===== src/rtl/audio_frame_fifo.sv =====
// Single-clock frame FIFO between the I2S receiver and the SPDIF transmitter.
// Each entry is one CHANNELS-wide frame (channel 0 in the low WORDSIZE bits).
// Status outputs are registered from the next-state level. data_out is
// either a first-word-fall-through view of the head or a 1-cycle registered read.
module audio_frame_fifo #(
  parameter int WORDSIZE   = 32,
  parameter int CHANNELS   = 2,
  parameter int DEPTH      = 8,
  parameter int FWFT       = 1,
  parameter int AFULL_LVL  = DEPTH - 2,
  parameter int AEMPTY_LVL = 2
) (
  input  logic                            clk,
  input  logic                            rst,
  input  logic                            flush,
  input  logic                            write_en,
  input  logic [CHANNELS*WORDSIZE-1:0]    data_in,
  input  logic                            read_en,
  output logic [CHANNELS*WORDSIZE-1:0]    data_out,
  output logic                            full,
  output logic                            empty,
  output logic                            almost_full,
  output logic                            almost_empty,
  output logic [$clog2(DEPTH):0]          level,
  output logic                            overflow,
  output logic                            underflow,
  input  logic                            clear_flags
);

  localparam int FW = CHANNELS * WORDSIZE;
  localparam int AW = $clog2(DEPTH);
  localparam int LW = AW + 1;
  localparam logic [LW-1:0] LVL_FULL = LW'(DEPTH);
  localparam logic [LW-1:0] LVL_AF   = LW'(AFULL_LVL);
  localparam logic [LW-1:0] LVL_AE   = LW'(AEMPTY_LVL);

  logic [FW-1:0] mem [DEPTH];
  logic [AW-1:0] wr_ptr, rd_ptr, wr_ptr_nxt, rd_ptr_nxt;
  logic [LW-1:0] level_nxt;
  logic [FW-1:0] dout_nxt;
  logic          wr_ok, rd_ok, wr_acc, ovf_set, udf_set;

  // Accept decisions, next pointers/level and the next data_out value.
  always_comb begin
    wr_ok      = write_en & (~full | read_en);
    rd_ok      = read_en & ~empty;
    wr_acc     = wr_ok & ~flush;
    ovf_set    = write_en & ~wr_ok & ~flush;
    udf_set    = read_en & ~rd_ok & ~flush;
    wr_ptr_nxt = wr_ptr;
    rd_ptr_nxt = rd_ptr;
    level_nxt  = level;
    dout_nxt   = data_out;
    if (flush) begin
      wr_ptr_nxt = '0;
      rd_ptr_nxt = '0;
      level_nxt  = '0;
      dout_nxt   = '0;
    end else begin
      if (wr_ok) wr_ptr_nxt = wr_ptr + 1'b1;
      if (rd_ok) rd_ptr_nxt = rd_ptr + 1'b1;
      level_nxt = level + LW'(wr_ok) - LW'(rd_ok);
      if (FWFT != 0) begin
        // A frame written this edge that becomes the sole entry is not in
        // mem yet, so it is forwarded straight from data_in.
        if (level_nxt != '0) begin
          if (wr_ok && (level_nxt == LW'(1))) dout_nxt = data_in;
          else                                dout_nxt = mem[rd_ptr_nxt];
        end
      end else begin
        if (rd_ok) dout_nxt = mem[rd_ptr];
      end
    end
  end

  // Frame storage; contents need no reset since level gates every read.
  always_ff @(posedge clk) begin
    if (wr_acc) mem[wr_ptr] <= data_in;
  end

  // Pointers, level, registered status, output frame and sticky error flags.
  always_ff @(posedge clk or negedge rst) begin
    if (!rst) begin
      wr_ptr       <= '0;
      rd_ptr       <= '0;
      level        <= '0;
      data_out     <= '0;
      full         <= 1'b0;
      empty        <= 1'b1;
      almost_full  <= 1'b0;
      almost_empty <= 1'b1;
      overflow     <= 1'b0;
      underflow    <= 1'b0;
    end else begin
      wr_ptr       <= wr_ptr_nxt;
      rd_ptr       <= rd_ptr_nxt;
      level        <= level_nxt;
      data_out     <= dout_nxt;
      full         <= (level_nxt == LVL_FULL);
      empty        <= (level_nxt == '0);
      almost_full  <= (level_nxt >= LVL_AF);
      almost_empty <= (level_nxt <= LVL_AE);
      overflow     <= ovf_set | (overflow & ~clear_flags);
      underflow    <= udf_set | (underflow & ~clear_flags);
    end
  end

endmodule


===== config.mk =====
export PLATFORM = asap7
export DESIGN_NAME = audio_frame_fifo
export DESIGN_NICKNAME = d
export VERILOG_FILES = /design/src/rtl/audio_frame_fifo.sv
export SDC_FILE = /design/constraint.sdc
export NUM_CORES = 1
export LEC_CHECK = 0
export ABC_AREA = 1
export BUFFER_PORTS_ARGS = -buffer_cell BUFx2_ASAP7_75t_R
export CORE_UTILIZATION = 60
export CORNER = BC
export CTS_CLUSTER_DIAMETER = 8
export DETAILED_ROUTE_END_ITERATION = 6
export PLACE_DENSITY = 0.8
export SLEW_MARGIN = 10
export SYNTH_ARGS = -nofsm -noshare
export SYNTH_HDL_FRONTEND = slang
export SYNTH_SLANG_ARGS = --single-unit

===== constraint.sdc =====
# times in ps, capacitances in fF
create_clock -name clk -period 340 [get_ports clk]
set_input_delay 17 -clock clk [delete_from_list [all_inputs] [get_ports clk]]
set_output_delay 17 -clock clk [all_outputs]
set_load 5 [all_outputs]

-- Word level (Yosys, flattened, before mapping)
Memory sizes are Yosys's and may differ from the RTL's.
Cells that the tools add are included.
- bits in registers: 80
- bits in latches: 0
- RAM bits: 512
- output and inout port bits: 74
- memories: 1
- bits in read-only memories: 0
- bits of input ports: 70
- memories (name ; words ; width ; rd ports ; clocked after Yosys merged registers in ; wr ports ; line ; RTL):
    mem ; 8 ; 64 ; 1 ; 0 ; 1 ; 37 ; logic [FW-1:0] mem [DEPTH];
- div/mod/pow operators: 0
- mux-type cells: 11
- $add $sub $neg: 4
- eq/ne operators: 2
- reductions and logical operators: 5
- multipliers: 0
- magnitude comparators: 2
- shifts and indexed selects: 0
- bitwise gates (word level): 18
- operators with widths (kind ; number):
    $mux W64 ; 3
    $mux W3 ; 5
    $and A1 B1 Y1 ; 9
    $add A3 B1 Y3 const B ; 2
    $not A1 Y1 ; 6
    $add A4 B1 Y4 ; 1
    $eq A4 B1 Y1 const B ; 1
    $eq A4 B4 Y1 const B ; 1
    $ge A4 B3 Y1 const B ; 1
    $le A4 B2 Y1 const B ; 1
    $logic_not A4 Y1 ; 1
    $mux W4 ; 1
    $reduce_bool A2 Y1 ; 2
    $reduce_bool A4 Y1 ; 1
    $sub A4 B1 Y4 ; 1
    $or A1 B1 Y1 ; 3
    $mux W1 ; 2
    $logic_and A1 B1 Y1 ; 1

-- Depth between registers and ports, before layout
Gate-level depths: netlist of the first run.
- depth in word-level cells: 10
- mapped depth: 14

-- Least setup slack after synthesis of the first run
No wires, ideal clock.
- path kind: register -> register
- start point: register empty
- end point: register data_out[25]
- setup slack: 37.8 ps
- data required time: 324.9 ps
- cell stages (with the launch flop): 13
- clock period less this slack: 302.2 ps
- library setup time: 15.1 ps
- arrival time: 287.1 ps
- path through: DFFASRHQNx1 -> NAND2x2 -> NOR2x2 -> INVx3 -> AOI21x1 -> FAx1 -> AND3x1 -> BUFx3 -> INVx2 -> BUFx2 -> OAI21x1 -> NAND2x1 -> OAI21x1
- word-level cells in the longest chain between the ends: 8
- RTL lines (item ; line ; RTL):
    start, declared ; 21 ; output logic empty,
    start signal, assigned ; 100 ; empty <= (level_nxt == '0);
    $not A1 Y1 (*) ; 46 ; rd_ok = read_en & ~empty;
    $and A1 B1 Y1 (*) ; 46 ;
    $sub A4 B1 Y4 / $mux W3 (equally long branches) ; 62, 61 ;
    $eq A4 B1 Y1 / $mux W3 (equally long branches) ; 67, 54 ;
    $logic_and A1 B1 Y1 / $mem_v2 Z8 W64 (equally long branches) ; - ;
    $mux W64 ; 67 ; if (wr_ok && (level_nxt == LW'(1))) dout_nxt = data_in;
    $mux W64 ; 66 ; if (level_nxt != '0) begin
    $mux W64 ; 54 ; if (flush) begin
    end signal, assigned ; 98 ; data_out <= dout_nxt;
    end, declared ; 19 ; output logic [CHANNELS*WORDSIZE-1:0] data_out,
Mark *: on every way between the ends. The rest lies on a longest branch, timed or not. The select of a mux whose other input is x is not followed.
A chain may end at the register's enable or synchronous reset.

-- Final worst setup path of the first run
- start point: register empty
- end point: register data_out[48]
Same word-level chain as after synthesis.

==> metrics.yaml, run 1 <==
outcome: "finished, final reports clean"
final_area_sq_um: 494.4
final.hold.worst_slack_ps: 2.610
worst_slew_margin_rel_pct: 45.24
synth_comb_area_leader: "compound AO/OA/AOI/OAI gates"
diodes: 0
post-route-worst-setup-slack_ps: 8.157
global_route.usage.total_pct: 13.66
drt_iter0_drc: 469
share_comb_of_total_power_pct: 41.1
critPathRequiredTime_ps: 394
grt_start_max_net_pins: 42
worstPathMaxFanout: 20
finalHoldViolCount: 0
m3RoutedLength_um: 4820
drtPass1Iterations: 4
ir_worst_vdd_v: 0.01088
net-switching-power_uw: 4121
reg2reg_depth: 12
final-max-slew-violation-count: 0
synth_top_cell_area_share_pct: 33.99
number_of_global_route_vias_before_repair: 28350
floorplan.rows: 99
h_tree_depth_reported_by_cts: 2
p_int_uw: 6713
critPathLaunch: "empty"
avgViaCountPerCell: 7.537
fmax_ghz: 3.013
vias: 30300
hpwlAfterDp_um: 6091
share_clk_of_total_power_pct: 21.9
holdCritPathClass: "in -> reg"
fp.dieW_um: 29.06
arrival_ps: 386
clk_transition_reported_paths_ps: 19
synth-simple-area-share_pct: 25.84
m4_length_um: 1042
worst_flop_to_flop_path_endpoint: "data_out[48]"
timing.critical_path.from_type: "register"
ys.warnings.count: 1
yosysMostFrequentCell: "NAND2x1"
detail_route.wl_per_cell_um: 2.365
fp.dieArea_sq_um: 844.3
drt_wl_total_um: 9509
synthXorXnorAreaFrac_pct: 0.2556
reg2reg_from: "empty"
area_growth_pct: 12.54
ff2ff_setup_slack_ps: 8
grt_overflow: 0
synth_ff_type: "DFFHQNx1"
grt_first_pass_wirelength_um: 14980
cts.root.buffer_cell: "BUFx8"
power.sequential.fraction_pct: 37.0
cts_tree: "done"
worst_setup_path_endpoint: "data_out[48]"
floorplan.die.height_um: 29.06
synth_async_sr_flop_share_pct: 13.51
timing_worst_setup_path_type: "reg -> reg"
dp_worst_setup_slack_ps: 28.40
unrepaired_setup_endpoints_after_global_routing: "no"
syn-instance-count: 3337
buffer_ports.inserted: 143
ys_seq_area_share_pct: 40.89
synth_compound_area_share_pct: 26.34
fin_util_pct: 68.50
drv_cap: 0
max_slew.worst_pin.slew_ps: 175.2
syn-cell-area_sq_um: 439.3
post_synth_num_cell_types: 31
power.density_mw_per_mm2: 21920
critical_path.endpoint_type: "register"
detail_route.wirelength.m2_um: 3477
start_util_pct: 60.87
cts-buffers-inserted: 38
cts_num_sinks: 592
drc_errors: 0
total_leakage_power_uw: 0.3152
netSwitchingFraction_pct: 38.03
synth_fa_ha_area_share_pct: 0.04647
area_of_the_core_sq_um: 721.7
synthesis.area_per_instance_sq_um: 0.1316
finalClockSkew_ps: 7.421
setup_tns_ps: 0
num-nets-final: 3813
fraction_of_final_layout_cells_with_drive_strength_greater_than_1_pct: 33.22
clk-insertion-delay-late_ps: 74
flip_flop_and_latch_count_after_synthesis: 592
gpl.final_weighted_congestion: 0.5708
clock_path_buffers: 3
drtAntennaViolNets: 0
synth_common_cells: "663 x NAND2x1, 539 x NOR2x1, 512 x DFFHQNx1, 509 x OA21x2, 350 x OAI21x1"
io-pin-count: 144
finalCriticalPeriod_ps: 331.8
finalCritPeriodShare_pct: 97.60
synth.area.top_cells: "DFFHQNx1 34%, NAND2x1 13%, OA21x2 12%"
synth_top_cell_by_area: "DFFHQNx1"
finalSetupViolations: 0
detailed_place.area_sq_um: 452.4
## logic make-up after synthesis
family          Yosys count
compound gates         1031
xor+xnor                  7
fa+ha+maj                 1
buf+inv                 422
flops                   592
other cells               1
simple gates           1283
## metrics by stage
step           cells  power (uW)
2_1_floorplan   3416        7710
3_3_place_gp    3639        8270
3_5_place_dp    3639        8321
4_1_cts         4017       10820
5_1_grt         4020       11120
6_report        4020       10830
## worst max-delay path, cell delays in order (launching register included)
cell and delay, ps:
DFFASRHQNx1 50, NAND2x2 19, BUFx3 20, NAND2x1 8
AOI21x1 15, FAx1 41, BUFx3 22, AND3x1 24
AND2x4 24, BUFx6f 18, NAND2x1 15, OAI21x1 8
BUFx2 14
## what timing repair did
action | in CTS | in global routing
gates resized for setup | 0 | 1
hold endpoints to repair | 628 | 3
hold buffers | 308 | 1
setup endpoints to repair | 0 | 24
setup buffers | 0 | 2
## routing by layer
| metal | track usage, % | part of all wire, % |
|---|---|---|
| M2 | 32.95 | 37 |
| M3 | 28.98 | 51 |
| M4 | 2.554 | 11 |
| M5 | 1.799 | 1.7 |
| M6 | 0 | 0.032 |
| M7 | 0 | 0 |
## registers in the layout, indices dropped and copies added, names as in the netlist
| register | cells |
|---|---|
| almost_full | 1 |
| underflow | 1 |
| data_out | 64 |
| empty | 1 |
| mem | 512 |
| level | 4 |
| rd_ptr | 3 |
| wr_ptr | 3 |
| overflow | 1 |
| full | 1 |
| almost_empty | 1 |
## final cells by class
cell class / instances / area [sq um]
repair buffers: 591 / 48.38
tie cells: 80 / 3.499
clock inverters: 19 / 4.709
inverters: 117 / 5.351
flip-flops and latches: 592 / 179.6
well taps: 248 / 7.232
fillers: 3496 / 227.3
clock buffers: 51 / 14.54
multi-input cells: 2322 / 231.0
## power by group through the flow
| stage | logic [uW] | registers (uW) | clock network [uW] |
|---|---|---|---|
| 2_1_floorplan | 3660 | 4050 | 0 |
| 3_3_place_gp | 4190 | 4080 | 0 |
| 3_5_place_dp | 4230 | 4090 | 0 |
| 4_1_cts | 4420 | 4010 | 2380 |
| 5_1_grt | 4630 | 4030 | 2460 |
| 6_report | 4450 | 4010 | 2380 |
## worst min path at each step
stage / start / to / slack, ps / depth (start not counted)
6_report: data_in[41] / mem[2][41] / 3 / 5
5_1_grt: data_in[41] / mem[0][41] / 0.3 / 5
4_1_cts: data_in[9] / mem[2][9] / 0.03 / 5
3_5_place_dp: clear_flags / overflow / 36 / 3
3_3_place_gp: clear_flags / overflow / 36 / 3
2_1_floorplan: rst / almost_empty / -9 / 0
## layout by cell type (no fill, tap or decap), types with 56 or more instances in the layout
cell and n:
AND2x2 56, TIEHIx1 80, DFFHQNx1 512, AOI21x1 108, DFFASRHQNx1 80, OA21x2 509, BUFx3 88, BUFx2 453
NAND2x1 655, OAI21x1 350, NOR2x1 539, INVx1 111
Note: power is estimated with default switching activity, not from simulation.
==> inputs of run 2 (changes only) <==
==> constraint.sdc (replaced) <==
# times in ps, capacitances in fF
create_clock -name clk -period 360 [get_ports clk]
set_input_delay 18 -clock clk [delete_from_list [all_inputs] [get_ports clk]]
set_output_delay 18 -clock clk [all_outputs]
set_load 5 [all_outputs]
==> run 2 against run 1 <==
The flow now finishes with violations (negative setup slack). Global-route usage fell by 0.20 points. Die area did not move. Worst hold slack improved by 3.0 ps. Cell area fell by 1.8%. Critical endpoint is now data_out[55].
==> metrics.yaml, run 2 (synthesis gave the netlist of run 1 again) <==
detailed_place.area_sq_um: 449.2  # -0.70%
finalHoldViolCount: 0  # unchanged
global_route_layer_with_the_greatest_usage: "M2"
area_growth_pct: 10.57
ff2ff_setup_slack_ps: -3  # -11 ps
worstPathMaxFanout: 27  # +35%
reg2reg_from: "empty"
buffer_ports.inserted: 143  # unchanged
clk-insertion-delay-late_ps: 71  # -3 ps
h_tree_depth_reported_by_cts: 2  # unchanged
drtAntennaViolNets: 0  # unchanged
post_cts.repair.setup_buffers: 0  # unchanged
grt_overflow: 0  # unchanged
global_route.usage.total_pct: 13.46  # -0.20 points
area_of_the_core_sq_um: 721.7  # unchanged
max_slew.worst_pin.slew_ps: 191.4  # +16.19 ps
cts_hold_buffers: 278  # -9.7%
finalCritPeriodShare_pct: 100.8  # +3.2 points
drtPass1Iterations: 4  # unchanged
number_of_global_route_vias_before_repair: 27990  # -1.3%
final_area_sq_um: 485.7  # -1.8%
outcome: "finished with violations"
worst_flop_to_flop_path_endpoint: "data_out[55]"
cts-buffers-inserted: 37  # -2.6%
power.density_mw_per_mm2: 20370  # -7.0%
io-pin-count: 144  # unchanged
place.detailed.instances: 3609  # -0.82%
critical-path-slowest-cell: "DFFASRHQNx1"
worst-path-stages: 11  # -1
drt_wl_total_um: 9378  # -1.4%
holdCritPathClass: "in -> reg"
path_cells: "NAND2x2, NOR2x2, INVx3, AOI21x1, FAx1, AND3x1, INVx2, BUFx6f, OAI21x1, NAND2x1, OAI21x1"
diodes: 0  # unchanged
cts.root.buffer_cell: "BUFx8"
timing.critical_path.from_type: "register"
fmax_ghz: 2.757  # -8.5%
layout_commonest_cell: "NAND2x1"
critPathLaunch: "empty"
post-route-worst-setup-slack_ps: -2.719  # -10.88 ps
unrepaired_setup_endpoints_after_global_routing: "no"
num-nets-final: 3749  # -1.7%
critPathRequiredTime_ps: 414  # +20 ps
arrival_ps: 417  # +31 ps
detail_route.wl_per_cell_um: 2.373  # +0.32%
final-instance-count-excl-fill: 3952  # -1.7%
vias: 30180  # -0.40%
ctsResizeCount: 0  # unchanged
drc_errors: 0  # unchanged
cts_num_sinks: 592  # unchanged
drv_cap: 0  # unchanged
cpPeakStageDelay_ps: 50  # about the same
critical_path.endpoint_type: "register"
drt_iter0_drc: 421  # -10%
violated_checks: "negative setup slack"
avgViaCountPerCell: 7.636  # +1.3%
timing.critical_path.buf_inv: 3  # -1
finalCriticalPeriod_ps: 362.7  # +30.88 ps
crit_path_frequent_cell: "OAI21x1"
finalSetupViolations: 7  # +7
fp.dieArea_sq_um: 844.3  # unchanged
holdPathStages: 5  # unchanged
reg2reg_depth: 11  # -1
fp.dieW_um: 29.06  # unchanged
ir_worst_vdd_v: 0.009067  # -17%
cpLargestDelayFamily: "simple AND/OR/NAND/NOR gates"
total_leakage_power_uw: 0.3073  # -2.5%
regMostFlops: "mem"
timing_worst_setup_path_type: "reg -> reg"
grt_first_pass_wirelength_um: 14760  # -1.4%
worst_slew_margin_rel_pct: 40.18  # -5.1 points
hpwlAfterDp_um: 5909  # -3.0%
start_util_pct: 60.87  # unchanged
floorplan.die.height_um: 29.06  # unchanged
fraction_of_final_layout_cells_with_drive_strength_greater_than_1_pct: 31.99  # -1.2 points
total_power_uw: 9896  # -8.7%
cts_tree: "done"
largest_reg_flops: 512  # unchanged
gr-usage-m4_pct: 2.209  # -0.34 points
use_m3_pct: 28.69  # -0.29 points
finalClockSkew_ps: 7.184  # -0.2363 ps
globalRoutem2Util_pct: 32.67  # -0.28 points
final_cell_mix: "655 x NAND2x1, 539 x NOR2x1, 512 x DFFHQNx1"
grt_start_max_net_pins: 61  # +45%
worst_setup_path_endpoint: "data_out[55]"
n_fill_cell: 3536  # +1.1%
reg.largest.list: "mem (512), data_out (64), level (4)"
floorplan.rows: 99  # unchanged
final-max-slew-violation-count: 0  # unchanged
gpl.final_weighted_congestion: 0.5643  # -1.1%
clk_transition_reported_paths_ps: 19  # about the same
clock_path_buffers: 3  # unchanged
run 2: layout make-up:
| type | count | area [sq um] | share of cell area (%) |
|---|---|---|---|
| clock buffers | 45 | 12.64 | 2.603 |
| repair buffers | 528 | 42.79 | 8.810 |
| clock inverters | 20 | 3.587 | 0.7384 |
| inverters | 117 | 5.351 | 1.102 |
| flip-flops and latches | 592 | 179.6 | 36.98 |
| tie cells | 80 | 3.499 | 0.7204 |
| multi-input cells | 2322 | 231.0 | 47.56 |
| well taps | 248 | 7.232 | 1.489 |
run 2: per-layer routing:
layer,part of all wire (%),wire length [um]
M5,1.8,166
M4,11,995
M2,37,3446
M3,51,4769
M7,0,0
M6,0,0
run 2: worst min path at each step:
stage / startpoint / to / slack (ps)
detailed placement: clear_flags / overflow / 37
global placement: clear_flags / overflow / 37
global route: data_in[9] / mem[0][9] / 1
floorplan: rst / almost_empty / -8
CTS: data_in[47] / mem[0][47] / 1
finish: data_in[50] / mem[6][50] / 6
run 2: worst reg2reg max path: cells and delay by family, from the launching register on:
family | cells | stage delay, ps
flip-flops | 1 | 50
AO/OA/AOI/OAI | 3 | 107
AND/OR/NAND/NOR | 4 | 90
adder cells (fa/ha/maj) | 1 | 38
buffers and inverters | 3 | 60
run 2: through the flow:
| step | utilization [%] | TNS [ps] | setup slack, ps | hold WS (ps) |
|---|---|---|---|---|
| finish | 67.30 | -8.212 | -2.719 | 5.591 |
| global route | 67.30 | 0 | 2.190 | 1.417 |
| global placement | 62.24 | 0 | 37.54 | 36.73 |
| floorplan | - | 0 | 57.76 | -7.792 |
| detailed placement | 62.24 | 0 | 34.13 | 37.25 |
| CTS | 67.30 | 0 | 23.38 | 1.280 |
run 2: power breakdown:
| part | total (uW) | internal (uW) | switching [uW] |
|---|---|---|---|
| sequential | 3780 | 3390 | 393 |
| clock | 2020 | 1030 | 984 |
| combinational | 4100 | 1680 | 2410 |
==> inputs of run 3 (changes only) <==
--- a/config.mk
+++ b/config.mk
@@ -7,6 +7,7 @@
 export LEC_CHECK = 0
 export ABC_AREA = 1
 export BUFFER_PORTS_ARGS = -buffer_cell BUFx2_ASAP7_75t_R
+export CORE_ASPECT_RATIO = 0.7
 export CORE_UTILIZATION = 60
 export CORNER = BC
 export CTS_CLUSTER_DIAMETER = 8
==> run 3 against run 2 <==
The flow now finishes without violations. Critical path depth rose by 1. Power rose by 0.82%. First-iteration DRC count rose by 14%. Utilization rose by 0.39 points. Cell area rose by 0.86%. Register-to-register slack improved by 5 ps. Flip-flop and latch count did not move. Sequential share of layout area fell by 0.31 points. Worst hold slack got worse by 3.9 ps. Cell count rose by 1.1%. Via count rose by 1.3%. Global-route usage fell by 0.34 points.
==> metrics.yaml, run 3 (synthesis gave the netlist of run 1 again) <==
cts_num_sinks: 592  # unchanged
fraction_of_final_layout_cells_with_drive_strength_greater_than_1_pct: 33.83  # +1.8 points
grt_first_pass_wirelength_um: 14760  # about the same
floorplan.rows: 83  # -16%
reg.largest.list: "mem (512), data_out (64), level (4)"
power.density_mw_per_mm2: 20370  # about the same
fmax_ghz: 2.795  # +1.4%
fp.dieArea_sq_um: 846.1  # +0.21%
grt_start_max_net_pins: 79  # +30%
drc_errors: 0  # unchanged
max_slew.worst_pin.slew_ps: 189.3  # -2.145 ps
regMostFlops: "mem"
finalSetupViolations: 0  # -7
clk-insertion-delay-late_ps: 85  # +14 ps
worstPathMaxFanout: 45  # +67%
arrival_ps: 430  # +13 ps
num-nets-final: 3834  # +2.3%
total_leakage_power_uw: 0.3098  # +0.82%
finalClockSkew_ps: 10.14  # +2.957 ps
drt_iter0_drc: 479  # +14%
fp.dieW_um: 34.34  # +18%
area_growth_pct: 11.52
dp_worst_setup_slack_ps: 30.81  # -3.322 ps
clock_path_buffers: 3  # unchanged
drv_cap: 0  # unchanged
drtAntennaViolNets: 0  # unchanged
fin_util_pct: 67.70  # +0.39 points
number_of_global_route_vias_before_repair: 28180  # +0.66%
finalCritPeriodShare_pct: 99.37  # -1.4 points
buffer_ports.inserted: 143  # unchanged
critPathRequiredTime_ps: 432  # +18 ps
io-pin-count: 144  # unchanged
largest_reg_flops: 512  # unchanged
critical_path.endpoint_type: "register"
detail_route.wl_per_cell_um: 2.350  # -0.98%
layout_commonest_cell: "NAND2x1"
post-route-worst-setup-slack_ps: 2.263  # +4.982 ps
diodes: 0  # unchanged
global_route.usage.total_pct: 13.11  # -0.34 points
avgViaCountPerCell: 7.649  # +0.16%
worst_slew_margin_rel_pct: 40.85  # +0.67 points
drt_wl_total_um: 9387  # about the same
place.detailed.instances: 3546  # -1.7%
total_power_uw: 9978  # +0.82%
area_of_the_core_sq_um: 723.7  # +0.27%
final.hold.worst_slack_ps: 1.714  # -3.877 ps
final-instance-count-excl-fill: 3995  # +1.1%
ir_worst_vdd_v: 0.01209  # +33%
n_fill_cell: 3547  # +0.31%
hpwlAfterDp_um: 5760  # -2.5%
drtPass1Iterations: 4  # unchanged
outcome: "finished, final reports clean"
gpl.final_weighted_congestion: 0.5734  # +1.6%
vias: 30560  # +1.3%
finalHoldViolCount: 0  # unchanged
start_util_pct: 60.70  # -0.16 points
grt_overflow: 0  # unchanged
clk_transition_reported_paths_ps: 19  # about the same
h_tree_depth_reported_by_cts: 1  # -1
timing.critical_path.from_type: "register"
cts_tree: "done"
cts-buffers-inserted: 30  # -19%
floorplan.die.height_um: 24.64  # -15%
finalCriticalPeriod_ps: 357.7  # -4.982 ps
timing_worst_setup_path_type: "reg -> reg"
final-max-slew-violation-count: 0  # unchanged
holdCritPathClass: "in -> reg"
cts.root.buffer_cell: "BUFx8"
final_cell_mix: "642 x NAND2x1, 539 x NOR2x1, 524 x BUFx2"
-- run 3: final timing paths --
check / startpoint / end / slack [ps] / cells past startpoint
hold / removal: data_in[63] / mem[1][63] / 2 / 5
setup reg to reg: empty / data_out[39] / 2 / 12
min in group asynchronous: rst / almost_empty / 12 / 6
max in group asynchronous: rst / data_out[53] / 284 / 6
setup / recovery: empty / data_out[39] / 2 / 12
hold reg to reg: mem[3][52] / mem[3][52] / 44 / 2
-- run 3: metal layers --
metal  routed length [um]  up-vias  global-route usage, %
M1                      -    11490                      -
M2                   3622    17070                  32.91
M3                   4662     1827                  27.28
M4                    948      164                  2.038
M5                    153        0                  1.425
M6                      0        0                      0
M7                      0        -                      0
-- run 3: critical path: stages (launching register included) --
cell         delay (ps)
DFFASRHQNx1          51
NAND2x2              21
BUFx3                18
NAND2x1               8
AOI21x1              15
FAx1                 43
BUFx3                22
AND3x1               16
AND2x2               19
BUFx12f              17
NAND2x2              34
OAI21x1              11
BUFx2                15
-- run 3: power breakdown --
part	switching, uW	internal (uW)	leakage [uW]
clock	915	993	0.0132
combinational	2470	1820	0.221
sequential	396	3380	0.0756
total	3780	6200	0.310
-- run 3: area by class of cell --
type | instances | area [sq um] | area share [%]
Clock inverter | 11 | 1.618 | 0.3304
Multi-Input combinational cell | 2322 | 231.7 | 47.31
Sequential cell | 592 | 179.6 | 36.67
Clock buffer | 45 | 12.31 | 2.512
Tap cell | 208 | 6.065 | 1.238
Timing Repair Buffer | 620 | 49.67 | 10.14
Inverter | 117 | 5.351 | 1.092
Tie cell | 80 | 3.499 | 0.7143
-- run 3: through the flow --
stage / TNS (ps) / cell area, sq um
6_report: 0 / 489.9
5_1_grt: -3.610 / 489.9
4_1_cts: 0 / 487.7
3_5_place_dp: 0 / 446.2
3_3_place_gp: 0 / 446.2
2_1_floorplan: 0 / 442.7
-- run 3: timing repair --
| item | in CTS | in global routing |
|---|---|---|
| hold buffers | 378 | 0 |
| setup endpoints to repair | 0 | 25 |
| gates resized for setup | 0 | 16 |
| hold endpoints to repair | 630 | 0 |
| setup buffers | 0 | 15 |
